File: config.mk
export PLATFORM = asap7
export DESIGN_NAME = counter_mod
export DESIGN_NICKNAME = d
export VERILOG_FILES = /design/src/rtl/counter_mod.sv
export SDC_FILE = /design/constraint.sdc
export NUM_CORES = 1
export LEC_CHECK = 0
export ABC_CLOCK_PERIOD_IN_PS = 360
export CAP_MARGIN = 20
export CORE_MARGIN = 0.75
export CORE_UTILIZATION = 63
export CORNER = TC
export CTS_CLUSTER_DIAMETER = 50
export CTS_CLUSTER_SIZE = 14
export DETAILED_ROUTE_END_ITERATION = 12
export DONT_BUFFER_PORTS = 1
export GPL_TIMING_DRIVEN = 1
export PLACE_DENSITY_LB_ADDON = 0.05
export SYNTH_ARGS = -nofsm -noshare
export SYNTH_HDL_FRONTEND = slang
export SYNTH_SLANG_ARGS = --single-unit
export TNS_END_PERCENT = 1
File: constraint.sdc
# times in ps, capacitances in fF
create_clock -name Clock -period 360 [get_ports Clock]
set_input_delay 72 -clock Clock [delete_from_list [all_inputs] [get_ports Clock]]
set_output_delay 72 -clock Clock [all_outputs]
set_load 2 [all_outputs]
File: src/rtl/counter_mod.sv
// Modulo up/down counter with sync clear/load priority and a terminal-count flag.
// Latency: Q updates on the edge that samples the enables; Cout is combinational unless COUNTER_MOD_TC_REG_EN.
// Backpressure: none; Clk_En globally stalls the counter, Cnt_En gates counting only.
module counter_mod #(
    parameter int    lpm_width     = 16,
    parameter int    lpm_modulus   = 0,
    parameter string lpm_direction = "UNUSED"
) (
    input  logic                 Clock,
    input  logic                 Aclr_n,
    input  logic                 Clk_En,
    input  logic                 Cnt_En,
    input  logic                 UpDown,
    input  logic                 Sclr,
    input  logic                 Sload,
    input  logic [lpm_width-1:0] Data,
    output logic [lpm_width-1:0] Q,
    output logic                 Cout
);

    // Highest reachable count; modulus 0 means the full binary range.
    localparam logic [lpm_width-1:0] MAX_VAL =
        (lpm_modulus == 0) ? {lpm_width{1'b1}} : lpm_width'(lpm_modulus - 1);
    localparam bit FIX_UP   = (lpm_direction == "UP");
    localparam bit FIX_DOWN = (lpm_direction == "DOWN");

    logic                 count_up;
    logic                 at_term;
    logic                 tc_event;
    logic [lpm_width-1:0] load_val;
    logic [lpm_width-1:0] next_cnt;

    // Direction comes from the parameter when fixed, otherwise from UpDown on this edge.
    always_comb begin
        count_up = UpDown;
        if (FIX_UP) begin
            count_up = 1'b1;
        end else if (FIX_DOWN) begin
            count_up = 1'b0;
        end
    end

    // Terminal detection, wrap-aware next count, and load clamping.
    always_comb begin
        at_term  = count_up ? (Q == MAX_VAL) : (Q == '0);
        tc_event = Clk_En & Cnt_En & ~Sclr & ~Sload & at_term;
        load_val = (Data > MAX_VAL) ? MAX_VAL : Data;
        if (count_up) begin
            next_cnt = at_term ? '0 : Q + lpm_width'(1);
        end else begin
            next_cnt = at_term ? MAX_VAL : Q - lpm_width'(1);
        end
    end

    // Count register: clear beats load beats count, all gated by Clk_En.
    always_ff @(posedge Clock or negedge Aclr_n) begin
        if (!Aclr_n) begin
            Q <= '0;
        end else if (Clk_En) begin
            if (Sclr) begin
                Q <= '0;
            end else if (Sload) begin
                Q <= load_val;
            end else if (Cnt_En) begin
                Q <= next_cnt;
            end
        end
    end

`ifdef COUNTER_MOD_TC_REG_EN
    logic cout_q;

    // Registered flag: high for the single cycle that starts at the wrap edge.
    always_ff @(posedge Clock or negedge Aclr_n) begin
        if (!Aclr_n) begin
            cout_q <= 1'b0;
        end else begin
            cout_q <= tc_event;
        end
    end

    assign Cout = cout_q;
`else
    // Combinational flag, high in the cycle before the wrap; masked during reset
    // because Q=0 is terminal when counting down.
    assign Cout = tc_event & Aclr_n;
`endif

endmodule

==> qor.csv, run 1 <==
stage;metric;value;unit
route;post_drt_wl_per_cell;2.19;microns
grt;first_global_vias;1831;
clock_network;cts_buffer_depth;2;
timing;slew-limit-headroom;69.9;%
logic_synthesis;synth.area.top_cells;DFFASRHQNx1 26%, AND3x1 5.7%, AO32x1 4.6%, AO21x1 4.2%, INVx1 4.0%;
final_layout;ff_latch_area;6.07;sq um
grt;grt_max_degree;24;
grt;grt_first_pass_wirelength;851;microns
timing;setup_total_negative_slack;0;ps
pwr;cellPowerDensity;6590;mW/mm^2
route;routed_via_density;8.02;
grt;gr-usage-all-layers;11.9;%
final_layout;registers.top_by_ff_count;Q;
logic_synthesis;synthesis.yosys.warnings;1;
timing;timing_worst_slew_pin_value;96.2;ps
logic_synthesis;post-synth-top-area-fraction;26.5;%
critical_path;timing.critical_path.from_type;register;
logic_synthesis;yosys_register_bits;16;
route;post_route_drc;0;
floorplanning;design.portCount;40;
floorplanning;start_util;64.3;%
floorplanning;placementRows;22;
critical_path;setup.worst_path.end_class;output pin;
clock_network;numCtsBuffers;3;
floorplanning;fp.coreArea;35.6;sq um
clock_network;clkTransAtPathRegs;27;ps
logic_synthesis;synth_top_area_cell;DFFASRHQNx1;
logic_synthesis;yosysSeqAreaShare;26.5;%
floorplanning;floorplan.die_area;56.7;sq um
critical_path;worst-endpoint-required;288;ps
critical_path;setup.worst_path.class;reg -> out;
placed_design;buffer_ports.inserted;0;
clock_network;htreeDepth;1;
timing;worst_clock_skew;3.48;ps
floorplanning;chipWidth;7.53;microns
logic_synthesis;synth_cell_type_count;35;
final_layout;multi_input_comb_area;14.8;sq um
final_layout;final_common_cell;INVx1;
logic_synthesis;netlist_area;22.9;sq um
pwr;fin_total_pwr;0.172;mW
grt;grt-ovfl-total;0;
final_layout;fill_cells;202;
timing;period_needed;359;ps
flow_run;cap_violations;0;
final_layout;num_antenna_cells;0;
floorplanning;fp.dieH;7.53;microns
route;detailroute.via_count;2037;
timing;timing.final.hold_violations;0;
pwr;peakVddDrop;1.91;mV
clock_network;clk-insertion-delay-late;44;ps
clock_network;tritoncts_sink_count;16;
clock_network;clockRootBuffer;BUFx2;
pwr;power.static_leakage;18.3;nW
timing;finalSetupViolCount;0;
final_layout;area_growth_syn_to_layout;14.1;%
route;initialDrtViolationCount;39;
final_layout;final_nets;235;
route;wirelength;557;microns
timing;period_share;99.8;%
final_layout;post_route_cells_drive_above_1_share;29.0;%
logic_synthesis;cell_count_after_synthesis;183;
timing;maxSlewViolCount;0;
final_layout;largest_register_ff_count;16;
placed_design;dp_hpwl;412;microns
final_layout;final_core_utilization;73.3;%
timing;fmax;2780;MHz
final_layout;reg.largest.list;Q (16);
hold_path;hp-class;in -> reg;
placed_design;gpl.final_weighted_congestion;0.520;
critical_path;path_max_fanout;5;
critical_path;critPathArrivalTime;287;ps
route;route.antenna.remaining_nets;0;
status;status;finished clean;
logic_synthesis;postSynthAreaPerCell;0.125;sq um
final_layout;layout.cells.most_common_list;21 x INVx1, 19 x BUFx3, 16 x DFFASRHQNx1, 16 x TIEHIx1, 13 x AND3x1;
route;dr.pass1.iters;2;
clock_network;tritoncts_clock_tree;built;
timing;grt_setup_unrepaired;true;
per-stage QoR:
step           worst slack, ps  instance area [sq um]  hold WS (ps)  instances
2_1_floorplan             20.7                   23.5          50.8        198
3_3_place_gp              35.1                   24.5          51.1        239
3_5_place_dp              30.2                   24.5          51.1        239
4_1_cts                  -5.69                   25.5          1.30        249
5_1_grt                  -6.49                   26.1          13.5        254
6_report                 0.826                   26.1          16.1        254
cells in the mapped netlist, drive strengths merged:
cell and number:
TIEHI 1, AOI21 3, OA211 3, OR3 8
AND2 7, AND3 15, AND4 9, OR4 5
XNOR2 6, NOR2 7, DFFASRHQN 16, NAND2 3
AOI22 5, AO21 11, AO22 4, OR2 3
AO32 9, OR5 1, OA21 8, OAI21 6
AO221 3, BUF 14, AOI211 1, INV 21
OAI22 5, NOR3 3, NAND3 1, AND5 5
cells by family after synthesis:
family | count (synthesis) | synth area share (%)
simple gates | 67 | 29.5
compound gates | 58 | 29.8
buf+inv | 35 | 9.75
flops | 16 | 26.5
xor+xnor | 6 | 4.27
other cells | 1 | 0.191
routing by layer:
| metal | routed length [microns] | up-vias | global-route usage [%] |
|---|---|---|---|
| M5 | 18 | 0 | 2.78 |
| M1 | - | 723 | - |
| M3 | 274 | 199 | 24.1 |
| M4 | 86 | 22 | 4.02 |
| M2 | 178 | 1093 | 26.9 |
| M6 | 0 | 0 | 0 |
| M7 | 0 | - | 0 |
path summary, 6_finish.rpt:
| check | depth (start not counted) | slack, ps | end | from |
|---|---|---|---|---|
| min in group asynchronous | 1 | 20 | Q[6]$_DFFE_PN0P_ | Aclr_n |
| setup / recovery | 5 | 0.8 | Cout | Q[1]$_DFFE_PN0P_ |
| max in group asynchronous | 1 | 324 | Q[14]$_DFFE_PN0P_ | Aclr_n |
| hold / removal | 1 | 16 | Q[0]$_DFFE_PN0P_ | Sclr |
| hold reg to reg | 2 | 81 | Q[4]$_DFFE_PN0P_ | Q[4]$_DFFE_PN0P_ |
| setup reg to reg | 7 | 14 | Q[10]$_DFFE_PN0P_ | Q[0]$_DFFE_PN0P_ |
timing repair:
action	4_1_cts	5_1_grt
hold endpoints to repair	8	8
setup buffers	6	4
pin swaps	4	5
resized for setup	2	5
endpoints found under the setup margin	1	1
hold buffers	1	1
critical path, stage by stage, from the launching register on:
cell and delay, ps:
DFFASRHQNx1 70, AND5x2 42, AND4x2 43, AND4x1 33, AO21x1 19, AND5x2 35
cell type report:
class,count,area share [%]
Tap cell,44,4.91
Timing Repair Buffer,23,8.04
Clock buffer,3,0.838
Sequential cell,16,23.2
Tie cell,16,2.68
Inverter,21,3.52
Multi-Input combinational cell,131,56.8
report_power, final:
group	total (mW)	internal (mW)	switching [mW]
Sequential	0.0538	0.0457	0.00818
Clock	0.0250	0.00869	0.0163
Combinational	0.0931	0.0451	0.0479
Total	0.172	0.0995	0.0725
Note: power is estimated with default switching activity, not from simulation.
==> run 2: changes to the inputs <==
--- a/config.mk
+++ b/config.mk
@@ -12,3 +12,2 @@
 export CORNER = TC
-export CTS_CLUSTER_DIAMETER = 50
 export CTS_CLUSTER_SIZE = 14
@@ -16,3 +15,3 @@
 export DONT_BUFFER_PORTS = 1
-export GPL_TIMING_DRIVEN = 1
+export GPL_TIMING_DRIVEN = 0
 export PLACE_DENSITY_LB_ADDON = 0.05
==> constraint.sdc (replaced) <==
# times in ps, capacitances in fF
create_clock -name Clock -period 360 [get_ports Clock]
set_input_delay 54 -clock Clock [delete_from_list [all_inputs] [get_ports Clock]]
set_output_delay 54 -clock Clock [all_outputs]
set_load 2 [all_outputs]
==> run 2 against run 1 <==
Clock skew down 0.58 ps. Largest power group unchanged. Worst setup slack better by 2.6 ps. First-iteration DRC count up 85%. Register-to-register slack better by 32 ps. Largest cell class unchanged. Critical path type unchanged. Flip-flop and latch count unchanged. Critical path depth up 1.
==> qor.csv, run 2 (same netlist as run 1, synthesis figures left out) <==
stage;metric;value;unit;change
status;status;finished clean;;unchanged
hold_path;hold_path_startpoint;Data[8];;was Sclr
route;wirelength;562;microns;was 557 microns
clock_network;clockRootBuffer;BUFx2;;unchanged
critical_path;setup.worst_path.end_class;output pin;;unchanged
grt;first_global_vias;1888;;was 1,831
placed_design;buffer_ports.inserted;0;;unchanged
placed_design;gpl.final_weighted_congestion;0.514;;was 0.520
critical_path;timing.critical_path.from_type;register;;unchanged
floorplanning;floorplan.die_area;56.7;sq um;unchanged
timing;finalSetupViolCount;0;;unchanged
timing;final_critical_path_setup_slack;3.43;ps;was 0.826 ps
pwr;clock_power_share;14.7;%;was 14.6%
critical_path;worstSetupStartpoint;Q[0]$_DFFE_PN0P_;;was Q[1]$_DFFE_PN0P_
critical_path;critPathArrivalTime;303;ps;was 287 ps
floorplanning;fp.dieH;7.53;microns;unchanged
clock_network;htreeDepth;1;;unchanged
grt;gr-usage-all-layers;12.3;%;was 11.9%
pwr;power.switching;0.0742;mW;was 0.0725 mW
grt;grt_first_pass_wirelength;893;microns;was 851 microns
timing;period_needed;357;ps;was 359 ps
placed_design;dp_hpwl;392;microns;was 412 microns
critical_path;worst-r2r-cell-count;7;;unchanged
pwr;peakVddDrop;2.15;mV;was 1.91 mV
clock_network;clkTransAtPathRegs;29;ps;was 27 ps
final_layout;registers.top_by_ff_count;Q;;unchanged
pwr;power.internal;0.100;mW;was 0.0995 mW
final_layout;multi_input_comb_area;14.7;sq um;was 14.8 sq um
floorplanning;design.portCount;40;;unchanged
floorplanning;placementRows;22;;unchanged
clock_network;numCtsBuffers;3;;unchanged
timing;setup_total_negative_slack;0;ps;unchanged
critical_path;setup.worst_path.class;reg -> out;;unchanged
final_layout;final_common_cell;INVx1;;unchanged
timing;timing_worst_slew_pin_value;73.6;ps;was 96.2 ps
final_layout;reg.largest.list;Q (16);;unchanged
critical_path;path_max_fanout;3;;was 5
floorplanning;chipWidth;7.53;microns;unchanged
pwr;power.static_leakage;19.1;nW;was 18.3 nW
placed_design;place_worst_setup_slack;24.5;ps;was 30.2 ps
final_layout;area_growth_syn_to_layout;16.3;%;was 14.1%
clock_network;tritoncts_sink_count;16;;unchanged
route;post_drt_wl_per_cell;2.16;microns;was 2.19 microns
timing;fmax;2800;MHz;was 2780 MHz
grt;grt_max_degree;17;;was 24
flow_run;cap_violations;0;;unchanged
final_layout;largest_register_ff_count;16;;unchanged
route;dr.pass1.iters;2;;unchanged
hold_path;hp-class;in -> reg;;unchanged
critical_path;worst-endpoint-required;306;ps;was 288 ps
pwr;switching_share;42.5;%;was 42.1%
pwr;p_comb_share;55.6;%;was 54.1%
route;routed_via_density;7.99;;was 8.02
critical_path;crit-reg2reg-capture;Q[10]$_DFFE_PN0P_;;unchanged
timing;slew-limit-headroom;77.0;%;was 69.9%
timing;maxSlewViolCount;0;;unchanged
route;route.antenna.remaining_nets;0;;unchanged
clock_network;tritoncts_clock_tree;built;;unchanged
route;post_route_drc;0;;unchanged
timing;timing.final.hold_violations;0;;unchanged
critical_path;r2r_setup_slack;46;ps;was 14 ps
pwr;cellPowerDensity;6560;mW/mm^2;was 6590 mW/mm^2
grt;grt-ovfl-total;0;;unchanged
floorplanning;fp.coreArea;35.6;sq um;unchanged
clock_network;clk-insertion-delay-late;44;ps;about the same
final_layout;ff_latch_area;6.07;sq um;unchanged
timing;worst_clock_skew;2.89;ps;was 3.48 ps
final_layout;post_route_cells_drive_above_1_share;29.6;%;was 29.0%
floorplanning;start_util;64.3;%;unchanged
critical_path;regToRegStartpoint;Q[3]$_DFFE_PN0P_;;was Q[0]$_DFFE_PN0P_
route;detailroute.via_count;2078;;was 2,037
final_layout;num_antenna_cells;0;;unchanged
final_layout;layout.cells.most_common_list;21 x INVx1, 16 x DFFASRHQNx1, 16 x TIEHIx1, 15 x BUFx3, 14 x AND3x1;;was 21 x INVx1, 19 x BUFx3, 16 x DFFASRHQNx1, 16 x TIEHIx1, 13 x AND3x1
clock_network;cts_buffer_depth;2;;unchanged
route;initialDrtViolationCount;72;;was 39
critical_path;crit_path_end;Cout;;unchanged
timing;period_share;99.0;%;was 99.8%
timing;grt_setup_unrepaired;true;;unchanged
final_layout;fill_cells;199;;was 202
final_layout;final_nets;241;;was 235
pwr;pwr-share-seq;29.7;%;was 31.3%
==> run 2: worst min path at each step <==
| stage | to | slack [ps] | cells past startpoint |
|---|---|---|---|
| finish | Q[8]$_DFFE_PN0P_ | 6 | 2 |
| global route | Q[5]$_DFFE_PN0P_ | 4 | 2 |
| CTS | Q[8]$_DFFE_PN0P_ | 6 | 2 |
| detailed placement | Q[5]$_DFFE_PN0P_ | 33 | 0 |
| global placement | Q[5]$_DFFE_PN0P_ | 33 | 0 |
| floorplan | Q[0]$_DFFE_PN0P_ | 33 | 0 |
==> run 2: metal layers <==
| metal | part of all wire, % | GRT usage (%) | wire length [microns] |
|---|---|---|---|
| M7 | 0 | 0 | 0 |
| M6 | 0 | 0 | 0 |
| M5 | 2.7 | 2.55 | 15 |
| M4 | 13 | 3.80 | 74 |
| M3 | 49 | 25.4 | 275 |
| M2 | 35 | 28.2 | 196 |
==> run 2: final cells by class <==
class	instances	area share, %
repair buffers	15	4.82
tie cells	16	2.63
plain buffers	14	5.31
multi-input cells	131	55.4
well taps	44	4.82
inverters	21	3.45
flip-flops and latches	16	22.8
clock buffers	3	0.821
==> run 2: worst max-delay path: stages (launching register included) <==
cell and delay [ps]:
DFFASRHQNx1 68, BUFx6f 23, AND5x2 40, AND4x2 38, AND4x1 33, AO21x1 19, AND5x2 35
==> run 2: timing repair <==
item / in CTS / in global routing
hold endpoints to repair: 17 / 0
setup buffers: 10 / 3
pin swaps: 1 / 3
hold buffers: 2 / 0
endpoints found under the setup margin: 1 / 1
gates resized for setup: 3 / 2
==> run 2: power by group through the flow <==
stage	clock, mW	combinational, mW	sequential (mW)
after floorplan	0	0.0742	0.0533
after global placement	0	0.0798	0.0542
after detailed placement	0	0.0811	0.0544
after CTS	0.0256	0.0932	0.0519
after global routing	0.0268	0.101	0.0524
final	0.0257	0.0970	0.0519
==> run 2: through the flow <==
step,instance area (sq um),total power [mW],hold WS (ps),std cells,utilization (%)
after global placement,24.8,0.134,33.1,242,69.7
after global routing,26.6,0.180,4.04,260,74.8
after detailed placement,24.8,0.136,33.2,242,69.7
after CTS,26.3,0.171,5.83,257,73.8
after floorplan,23.5,0.128,32.8,198,-
final,26.6,0.175,5.61,260,74.8
==> run 3: changes to the inputs <==
Settings changed: CORE_UTILIZATION 63 to 30.
==> run 3 against run 2 <==
Clock skew is 1.1 ps higher. Sequential power hardly changed. Highest routed layer unchanged. Worst setup slack better by 4.6 ps. Design area is 0.88% higher.
==> qor.csv, run 3 (same netlist as run 1, synthesis figures left out) <==
stage;metric;value;unit;change
status;status;finished clean;;unchanged
final_layout;registers.top_by_ff_count;Q;;unchanged
critical_path;timing.critical_path.cells;BUFx6f > AND5x2 > AND4x2 > AND4x1 > AO21x1 > AND5x2;;unchanged
timing;finalSetupViolCount;0;;unchanged
route;post_drt_wl_per_cell;2.42;microns;was 2.16 microns
placed_design;place_worst_setup_slack;21.7;ps;was 24.5 ps
clock_network;htreeDepth;1;;unchanged
grt;grt_first_pass_wirelength;996;microns;was 893 microns
route;route.m3.wl;292;microns;was 275 microns
route;route.antenna.remaining_nets;0;;unchanged
placed_design;gpl.final_weighted_congestion;0.567;;was 0.514
route;routed_via_density;7.34;;was 7.99
floorplanning;fp.dieH;10.2;microns;was 7.53 microns
clock_network;clockRootBuffer;BUFx2;;unchanged
timing;timing_worst_slew_pin_value;77.0;ps;was 73.6 ps
clock_network;numCtsBuffers;3;;unchanged
pwr;power.internal;0.0986;mW;was 0.100 mW
clock_network;cts_buffer_depth;2;;unchanged
timing;setup_total_negative_slack;0;ps;unchanged
final_layout;layoutNonFillerInstCount;276;;was 260
timing;fmax;2840;MHz;was 2800 MHz
critical_path;critical_path.most_common_cell;AND5x2;;unchanged
clock_network;tritoncts_clock_tree;built;;unchanged
pwr;power.switching;0.0754;mW;was 0.0742 mW
timing;worst_clock_skew;4.00;ps;was 2.89 ps
grt;grt_max_degree;17;;unchanged
critical_path;timing.critical_path.from_type;register;;unchanged
final_layout;final_nets;237;;was 241
clock_network;clkTransAtPathRegs;32;ps;was 29 ps
pwr;pwr-share-seq;29.9;%;was 29.7%
route;initialDrtViolationCount;37;;was 72
floorplanning;start_util;30.5;%;was 64.3%
floorplanning;design.portCount;40;;unchanged
critical_path;setup.worst_path.class;reg -> out;;unchanged
timing;maxSlewViolCount;0;;unchanged
critical_path;critPathMaxStageDelay;68;ps;about the same
pwr;fin_total_pwr;0.174;mW;was 0.175 mW
floorplanning;chipWidth;10.2;microns;was 7.53 microns
final_layout;layout.cells.most_common_list;21 x INVx1, 16 x DFFASRHQNx1, 16 x TIEHIx1, 14 x AND3x1, 12 x BUFx2;;was 21 x INVx1, 16 x DFFASRHQNx1, 16 x TIEHIx1, 15 x BUFx3, 14 x AND3x1
pwr;p_comb_share;54.6;%;was 55.6%
final_layout;post_route_cells_drive_above_1_share;28.3;%;was 29.6%
final_layout;largest_register_ff_count;16;;unchanged
critical_path;worst_path_dominant_cell_family;simple AND/OR/NAND/NOR gates;;unchanged
floorplanning;floorplan.die_area;105;sq um;was 56.7 sq um
route;dr.pass1.iters;4;;was 2
route;wl_m4;60;microns;was 74 microns
final_layout;final_core_utilization;35.8;%;was 74.8%
final_layout;final_common_cell;INVx1;;unchanged
final_layout;area_growth_syn_to_layout;17.3;%;was 16.3%
hold_path;hp-class;in -> reg;;unchanged
timing;grt_setup_unrepaired;false;;was true
pwr;clock_power_share;15.6;%;was 14.7%
timing;slew-limit-headroom;75.9;%;was 77.0%
grt;first_global_vias;1825;;was 1,888
critical_path;path_max_fanout;4;;was 3
grt;gr-usage-all-layers;7.93;%;was 12.3%
critical_path;critPathArrivalTime;298;ps;was 303 ps
timing;timing.final.hold_violations;0;;unchanged
critical_path;critical_path.n_buffers_inverters;1;;unchanged
flow_run;cap_violations;0;;unchanged
final_layout;num_antenna_cells;0;;unchanged
placed_design;dp_hpwl;484;microns;was 392 microns
route;detailroute.via_count;2026;;was 2,078
floorplanning;placementRows;32;;was 22
route;wirelength_m2;293;microns;was 196 microns
route;wirelength;669;microns;was 562 microns
pwr;switching_share;43.3;%;was 42.5%
critical_path;worst-endpoint-required;306;ps;about the same
placed_design;buffer_ports.inserted;0;;unchanged
critical_path;setup.worst_path.end_class;output pin;;unchanged
floorplanning;fp.coreArea;75.1;sq um;was 35.6 sq um
critical_path;slowest_stage_cell_cp;DFFASRHQNx1;;unchanged
timing;final_critical_path_setup_slack;7.98;ps;was 3.43 ps
final_layout;reg.largest.list;Q (16);;unchanged
timing;period_needed;352;ps;was 357 ps
clock_network;tritoncts_sink_count;16;;unchanged
pwr;cellPowerDensity;6480;mW/mm^2;was 6560 mW/mm^2
pwr;peakVddDrop;1.31;mV;was 2.15 mV
clock_network;clk-insertion-delay-late;46;ps;was 44 ps
pwr;power.static_leakage;18.5;nW;was 19.1 nW
grt;grt-ovfl-total;0;;unchanged
route;post_route_drc;0;;unchanged
timing;period_share;97.8;%;was 99.0%
placed_design;place_inst;262;;was 242
-- run 3: area by class of cell --
class,instances,area (sq um)
sequential,16,6.07
inverter,21,0.919
fill,426,48.3
clock buffer,3,0.219
tap,64,1.87
buffer,14,1.41
multi-input combinational,131,14.7
timing repair buffer,11,0.933
tie,16,0.700
-- run 3: timing repair --
action | CTS | global route
resized for setup | 4 | 1
endpoints found under the setup margin | 1 | 1
setup buffers | 9 | 0
pin swaps | 3 | 2
endpoints found under the hold margin | 17 | 0
hold buffers | 2 | 0
-- run 3: power by group through the flow --
stage	combinational, mW	clock (mW)	sequential [mW]
4_1_cts	0.0944	0.0277	0.0518
5_1_grt	0.0997	0.0293	0.0525
3_5_place_dp	0.0825	0	0.0545
3_3_place_gp	0.0820	0	0.0545
6_report	0.0949	0.0271	0.0520
2_1_floorplan	0.0742	0	0.0533
-- run 3: path summary, 6_finish.rpt --
kind	slack [ps]	from	end	depth (start not counted)
max	8	Q[0]$_DFFE_PN0P_	Cout	6
min	3	Data[5]	Q[5]$_DFFE_PN0P_	2
max reg2reg	48	Q[3]$_DFFE_PN0P_	Q[10]$_DFFE_PN0P_	7
min reg2reg	72	Q[8]$_DFFE_PN0P_	Q[8]$_DFFE_PN0P_	2
max in group asynchronous	326	Aclr_n	Q[12]$_DFFE_PN0P_	1
min in group asynchronous	11	Aclr_n	Q[3]$_DFFE_PN0P_	1
-- run 3: worst register-to-register path: cells and delay by family (launching register included) --
family	cells	stage delay, ps
and+or+nand+nor	4	131
DFF	1	72
AOI/OAI and AO/OA	1	40
buffers and inverters	2	54
-- run 3: through the flow --
step / area, sq um / hold slack [ps]
3_5_place_dp: 25.4 / 33.3
2_1_floorplan: 23.5 / 32.8
6_report: 26.9 / 2.57
5_1_grt: 26.9 / 0.909
3_3_place_gp: 25.4 / 33.3
4_1_cts: 26.8 / 2.08
-- run 3: layer usage --
layer  part of all wire [%]  global-route usage (%)
M4                      9.0                    2.41
M2                       44                    19.9
M5                      3.1                    1.84
M6                        0                       0
M7                        0                       0
M3                       44                    14.4
